$ cat src/rtl/quick_spi_scheduler_pkg.sv
// Shared definitions for the quick_spi transaction scheduler.
//   - default parameter values
//   - scheduler state encoding (3-bit)
//   - clog2_min1: ceiling log2 with a floor of 1, used to size index and
//     watchdog registers
package quick_spi_scheduler_pkg;

   localparam int unsigned DEF_NUM_REQ        = 4;
   localparam int unsigned DEF_SLAVE_WIDTH    = 2;
   localparam int unsigned DEF_OUT_WIDTH      = 16;
   localparam int unsigned DEF_IN_WIDTH       = 8;
   localparam int unsigned DEF_TIMEOUT_CYCLES = 4096;

   typedef enum logic [2:0] {
      ST_IDLE  = 3'd0,
      ST_ISSUE = 3'd1,
      ST_WAIT  = 3'd2,
      ST_DONE  = 3'd3,
      ST_ABORT = 3'd4
   } sched_state_t;

   function automatic int unsigned clog2_min1(input int unsigned n);
      int unsigned r;
      r = 0;
      while ((32'd1 << r) < n) r = r + 1;
      return (r == 0) ? 1 : r;
   endfunction

endpackage

$ cat src/rtl/quick_spi_rr_arbiter.sv
// Combinational round-robin pick.
// Ports:
//   req       in   NUM_REQ  request vector
//   start_idx in   ID_W     first index searched (highest priority)
//   found     out  1        at least one request present
//   winner    out  ID_W     first requesting index at or after start_idx
module quick_spi_rr_arbiter
   import quick_spi_scheduler_pkg::*;
#(
   parameter  int unsigned NUM_REQ = DEF_NUM_REQ,
   localparam int unsigned ID_W    = clog2_min1(NUM_REQ)
)(
   input  logic [NUM_REQ-1:0] req,
   input  logic [ID_W-1:0]    start_idx,
   output logic               found,
   output logic [ID_W-1:0]    winner
);

   logic [31:0] idx;

   always_comb begin
      found  = 1'b0;
      winner = '0;
      idx    = '0;
      for (int unsigned i = 0; i < NUM_REQ; i++) begin
         idx = (32'(start_idx) + i) % NUM_REQ;
         if (!found && req[idx[ID_W-1:0]]) begin
            found  = 1'b1;
            winner = idx[ID_W-1:0];
         end
      end
   end

endmodule

$ cat src/rtl/quick_spi_scheduler.sv
// Round-robin scheduler sharing one quick_spi master among NUM_REQ clients.
// Ports:
//   clk, reset                  clock, synchronous active-high reset
//   req_valid/operation/slave/wdata   per-requester request and payload
//   req_done, rsp_data, rsp_error     one-hot completion pulse and response
//   busy, grant_id              scheduler status
//   spi_*                       connection to the quick_spi master
// All outputs are registered from the state being left at each edge, so
// the spi_start pulse appears in the cycle after the ISSUE state.
module quick_spi_scheduler
   import quick_spi_scheduler_pkg::*;
#(
   parameter  int unsigned NUM_REQ        = DEF_NUM_REQ,
   parameter  int unsigned SLAVE_WIDTH    = DEF_SLAVE_WIDTH,
   parameter  int unsigned OUT_WIDTH      = DEF_OUT_WIDTH,
   parameter  int unsigned IN_WIDTH       = DEF_IN_WIDTH,
   parameter  int unsigned TIMEOUT_CYCLES = DEF_TIMEOUT_CYCLES,
   localparam int unsigned ID_W           = clog2_min1(NUM_REQ)
)(
   input  logic                           clk,
   input  logic                           reset,
   input  logic [NUM_REQ-1:0]             req_valid,
   input  logic [NUM_REQ-1:0]             req_operation,
   input  logic [NUM_REQ*SLAVE_WIDTH-1:0] req_slave,
   input  logic [NUM_REQ*OUT_WIDTH-1:0]   req_wdata,
   output logic [NUM_REQ-1:0]             req_done,
   output logic [IN_WIDTH-1:0]            rsp_data,
   output logic                           rsp_error,
   output logic                           busy,
   output logic [ID_W-1:0]                grant_id,
   output logic                           spi_enable,
   output logic                           spi_start,
   output logic [SLAVE_WIDTH-1:0]         spi_slave,
   output logic                           spi_operation,
   output logic [OUT_WIDTH-1:0]           spi_outgoing_data,
   input  logic                           spi_end_of_transaction,
   input  logic [IN_WIDTH-1:0]            spi_incoming_data
);

   localparam int unsigned WD_W = clog2_min1(TIMEOUT_CYCLES);

   sched_state_t           state, state_next;
   // rr_ptr holds the highest-priority index, i.e. one past the last grant;
   // its reset value 0 therefore gives requester 0 first priority.
   logic [ID_W-1:0]        rr_ptr;
   logic [ID_W-1:0]        ptr_after_grant;
   logic [WD_W-1:0]        watchdog;
   logic                   wd_expired;
   logic                   arb_found;
   logic [ID_W-1:0]        arb_winner;
   logic                   sel_op;
   logic [SLAVE_WIDTH-1:0] sel_slave;
   logic [OUT_WIDTH-1:0]   sel_wdata;
   logic [NUM_REQ-1:0]     grant_onehot;

   quick_spi_rr_arbiter #(.NUM_REQ(NUM_REQ)) u_arb (
      .req       (req_valid),
      .start_idx (rr_ptr),
      .found     (arb_found),
      .winner    (arb_winner)
   );

   always_comb begin
      sel_op       = 1'b0;
      sel_slave    = '0;
      sel_wdata    = '0;
      grant_onehot = '0;
      for (int unsigned i = 0; i < NUM_REQ; i++) begin
         if (arb_winner == ID_W'(i)) begin
            sel_op    = req_operation[i];
            sel_slave = req_slave[i*SLAVE_WIDTH +: SLAVE_WIDTH];
            sel_wdata = req_wdata[i*OUT_WIDTH +: OUT_WIDTH];
         end
         if (grant_id == ID_W'(i)) grant_onehot[i] = 1'b1;
      end
   end

   assign ptr_after_grant = (grant_id == ID_W'(NUM_REQ-1)) ? '0 : grant_id + 1'b1;
   assign wd_expired      = (watchdog == WD_W'(TIMEOUT_CYCLES-1));

   always_comb begin
      state_next = state;
      case (state)
         ST_IDLE:  if (arb_found) state_next = ST_ISSUE;
         ST_ISSUE: state_next = ST_WAIT;
         ST_WAIT: begin
            // completion takes precedence over an expiring watchdog
            if (spi_end_of_transaction) state_next = ST_DONE;
            else if (wd_expired)        state_next = ST_ABORT;
         end
         ST_DONE:  state_next = ST_IDLE;
         ST_ABORT: state_next = ST_IDLE;
         default:  state_next = ST_IDLE;
      endcase
   end

   always_ff @(posedge clk) begin
      if (reset) begin
         state             <= ST_IDLE;
         rr_ptr            <= '0;
         watchdog          <= '0;
         req_done          <= '0;
         rsp_data          <= '0;
         rsp_error         <= 1'b0;
         busy              <= 1'b0;
         grant_id          <= '0;
         spi_enable        <= 1'b0;
         spi_start         <= 1'b0;
         spi_slave         <= '0;
         spi_operation     <= 1'b0;
         spi_outgoing_data <= '0;
      end else begin
         state      <= state_next;
         busy       <= (state_next != ST_IDLE);
         req_done   <= '0;
         spi_start  <= 1'b0;
         spi_enable <= 1'b0;
         case (state)
            ST_IDLE: begin
               if (arb_found) begin
                  grant_id          <= arb_winner;
                  spi_operation     <= sel_op;
                  spi_slave         <= sel_slave;
                  spi_outgoing_data <= sel_wdata;
               end
            end
            ST_ISSUE: begin
               spi_enable <= 1'b1;
               spi_start  <= 1'b1;
               watchdog   <= '0;
            end
            ST_WAIT: begin
               spi_enable <= 1'b1;
               watchdog   <= watchdog + 1'b1;
               if (spi_end_of_transaction) rsp_data <= spi_incoming_data;
            end
            ST_DONE: begin
               req_done  <= grant_onehot;
               rsp_error <= 1'b0;
               rr_ptr    <= ptr_after_grant;
            end
            ST_ABORT: begin
               req_done  <= grant_onehot;
               rsp_error <= 1'b1;
               rsp_data  <= '0;
               rr_ptr    <= ptr_after_grant;
            end
            default: ;
         endcase
      end
   end

endmodule

$ cat config.mk
export PLATFORM = ihp-sg13g2
export DESIGN_NAME = quick_spi_scheduler
export DESIGN_NICKNAME = d
export VERILOG_FILES = /design/src/rtl/quick_spi_scheduler_pkg.sv /design/src/rtl/quick_spi_rr_arbiter.sv /design/src/rtl/quick_spi_scheduler.sv
export SDC_FILE = /design/constraint.sdc
export NUM_CORES = 1
export LEC_CHECK = 0
export BUFFER_PORTS_ARGS = -buffer_cell sg13g2_buf_4
export CORE_MARGIN = 20
export CORE_UTILIZATION = 42
export DETAILED_ROUTE_END_ITERATION = 8
export PLACE_DENSITY = 0.77
export SLEW_MARGIN = 20
export SYNTH_ARGS = -nofsm -noshare
export SYNTH_HDL_FRONTEND = slang
export SYNTH_HIERARCHICAL = 1
export SYNTH_SLANG_ARGS = --single-unit
$ cat constraint.sdc
create_clock -name clk -period 1.6 [get_ports clk]
set_input_delay 0.32 -clock clk [delete_from_list [all_inputs] [get_ports clk]]
set_output_delay 0.32 -clock clk [all_outputs]
set_load 0.02 [all_outputs]
==> flow_summary.json <==
{
  "status": "finished, final reports clean",
  "syn_inst": 306,
  "hold_class": "primary input to register",
  "tns_ns": 0,
  "drt_wl_total_mm": 13.24,
  "nets": 595,
  "synthMuxAreaShare_pct": 15.84,
  "slew_headroom_pct": 87.11,
  "cts-resized-gates": 0,
  "p_per_area_nw_per_um2": 442.1,
  "synth-xor-area-share_pct": 0.7937,
  "fmax_ghz": 0.7016,
  "ant_nets": 0,
  "ctsHoldBuffers": 0,
  "crit_path_start_kind": "register",
  "drive_gt1_share_pct": 28.77,
  "yosysUniqueCellTypes": 31,
  "ys_warn_count": 4,
  "cts_tree": "done",
  "skew_ns": 0.005851,
  "critical_path.top_delay_family": "multiplexers",
  "critical_path_required_ns": 1.72,
  "drv_fanout": 0,
  "dp.cells": 493,
  "cts_buffer_depth": 2,
  "ios": 128,
  "ir_drop_uv": 4638,
  "fin_crit_ns": 1.425,
  "die_h_um": 154.3,
  "core_area_sq_um": 12470,
  "min_path_cells": 2,
  "finalSetupViolCount": 0,
  "slew_viol_final": 0,
  "antenna_found_initial": 0,
  "synth_area_sq_um": 5487,
  "cts_setup_buffers": 0,
  "drc_errors": 0,
  "htreeDepth": 3,
  "synth.area.top_cells": "dfrbpq_1 (48%), mux4_1 (13%), nand2_1 (7.9%)",
  "diodes": 0,
  "cts.clk_slew.worst_paths_ns": 0.05,
  "grt.overflow.total": 0,
  "track_usage_pct": 7.628,
  "dp_hpwl_mm": 11.26,
  "cp_slowest_cell": "dfrbpq_1",
  "initial_core_util_pct": 44.00,
  "syn_avg_cell_area_sq_um": 17.93,
  "area_delta_synth_final_pct": 44.51,
  "cts.sinks": 54,
  "tightest_slew_ns": 0.3232,
  "fin_util_pct": 63.58,
  "critPathKind": "register to register",
  "max_stage_delay_ns": 0.26,
  "worst_setup_path_end_kind": "register",
  "drtIter0Drc": 116,
  "die_area_sq_um": 23810,
  "cts_buffers": 9,
  "synth_comb_area_leader": "simple AND/OR/NAND/NOR gates",
  "critPathMaxFanout": 8,
  "num_rows": 29,
  "final_cells": 504,
  "critPathArrivalTime_ns": 1.54,
  "viasPerCell": 5.421,
  "dr.pass1.iters": 4,
  "worstSkewPairLatency_ns": 0.24,
  "ys_ff_latch": 54,
  "power_mw": 3.505,
  "rr_worst_depth": 7,
  "grt_pass1_vias": 2957,
  "post-route-period-util_pct": 89.08,
  "die_x_um": 154.3,
  "rsz0062_at_grt": "no",
  "leakagePower_nw": 331.8,
  "yosys.area_share.simple_pct": 21.63,
  "yosysSeqAreaShare_pct": 48.22,
  "grt_max_degree": 9,
  "yosysTopAreaCell": "dfrbpq_1",
  "ys.flop_type": "dfrbpq_1",
  "vias": 2732,
  "path_cells": "mux2_1 > a221oi_1 > buf_2 > buf_8 > mux4_1 > nand2_1 > a21oi_1",
  "critPathBufInv": 2,
  "grt_pass1_wl_mm": 20.16,
  "cp.depth": 7,
  "clockRootBuffer": "buf_4",
  "place_congestion": 0.5843,
  "drv_cap": 0,
  "io_buffers": 127,
  "hold_violations": 0,
  "routedWlPerCell_um": 26.27,
  "taps": 0,
  "synth_compound_area_share_pct": 9.224,
  "synth.top_cell.area_share_pct": 48.22
}
[synth_stat cells, types with 7 or more instances]
| master | n |
|---|---|
| nor2_1 | 13 |
| nand3_1 | 14 |
| mux2_1 | 8 |
| and2_1 | 7 |
| inv_1 | 11 |
| buf_1 | 10 |
| a21oi_1 | 40 |
| mux4_1 | 19 |
| buf_2 | 9 |
| dfrbpq_1 | 54 |
| nor3_1 | 7 |
| nand2_1 | 60 |
[through the flow]
step / instance area [sq um] / hold slack [ns] / setup WS [ns]
2_1_floorplan: 5871 / 0.2801 / 0.2188
3_3_place_gp: 7787 / 0.2895 / 0.1183
3_5_place_dp: 7787 / 0.2926 / 0.1074
4_1_cts: 7929 / 0.2170 / 0.1582
5_1_grt: 7929 / 0.2106 / 0.08813
6_report: 7929 / 0.2272 / 0.1747
[routing by layer]
layer	vias to the layer above	global-route usage (%)	routed length, um	share of wire, %
Metal2	1206	20.12	7495	57
Metal4	0	0	132	1.0
Metal3	34	11.45	5611	42
Metal1	1492	-	-	-
Metal5	-	0	0	0
[where the power goes]
part | internal [mW] | switching (mW)
logic | 0.489 | 0.442
registers | 2.02 | 0.0678
clock network | 0.211 | 0.278
total | 2.72 | 0.788
[flip-flops by register name, summed over array words and instances (netlist names), 2 cells and up]
name and count:
grant_id 2, watchdog 12, spi_slave 2, spi_outgoing_data 16, req_done 4, rsp_data 8
rr_ptr 2, state 3
[path summary, 6_finish.rpt]
check / startpoint / end / slack [ns]
max: rr_ptr[1]$_SDFFE_PP0P_ / spi_outgoing_data[4]$_SDFFE_PP0P_ / 0.17
min: reset / watchdog[4]$_SDFFE_PP0P_ / 0.23
max reg2reg: rr_ptr[1]$_SDFFE_PP0P_ / spi_outgoing_data[4]$_SDFFE_PP0P_ / 0.17
min reg2reg: spi_outgoing_data[3]$_SDFFE_PP0P_ / spi_outgoing_data[3]$_SDFFE_PP0P_ / 0.30
[layout by cell type (no fill, tap or decap), types with 4 or more instances in the layout]
cell,instances
nor2_1,13
nand2_1,60
and2_1,7
buf_1,21
a21oi_1,40
o21ai_1,6
inv_1,13
nor3_1,7
and3_1,6
nand3_1,14
nand4_1,4
tiehi,54
mux2_1,8
mux4_1,19
nor4_1,6
nand2b_1,6
buf_4,137
dfrbpq_1,54
nand3b_1,4
[area by class of cell]
type,instances,area [sq um]
Timing Repair Buffer,154,2085
Tie cell,54,391.9
Inverter,11,59.88
Fill cell,673,4541
Clock inverter,2,10.89
Clock buffer,9,130.6
Multi-Input combinational cell,220,2605
Sequential cell,54,2645
[cells by family (layout without fill, tap and decap cells)]
logic type	count (synthesis)	count (layout)
other	1	54
flip-flops	54	54
AND/OR/NAND/NOR	137	137
buffers and inverters	31	176
multiplexers	27	27
XOR/XNOR	3	3
AO/OA/AOI/OAI	53	53
Note: power is estimated with default switching activity, not from simulation.
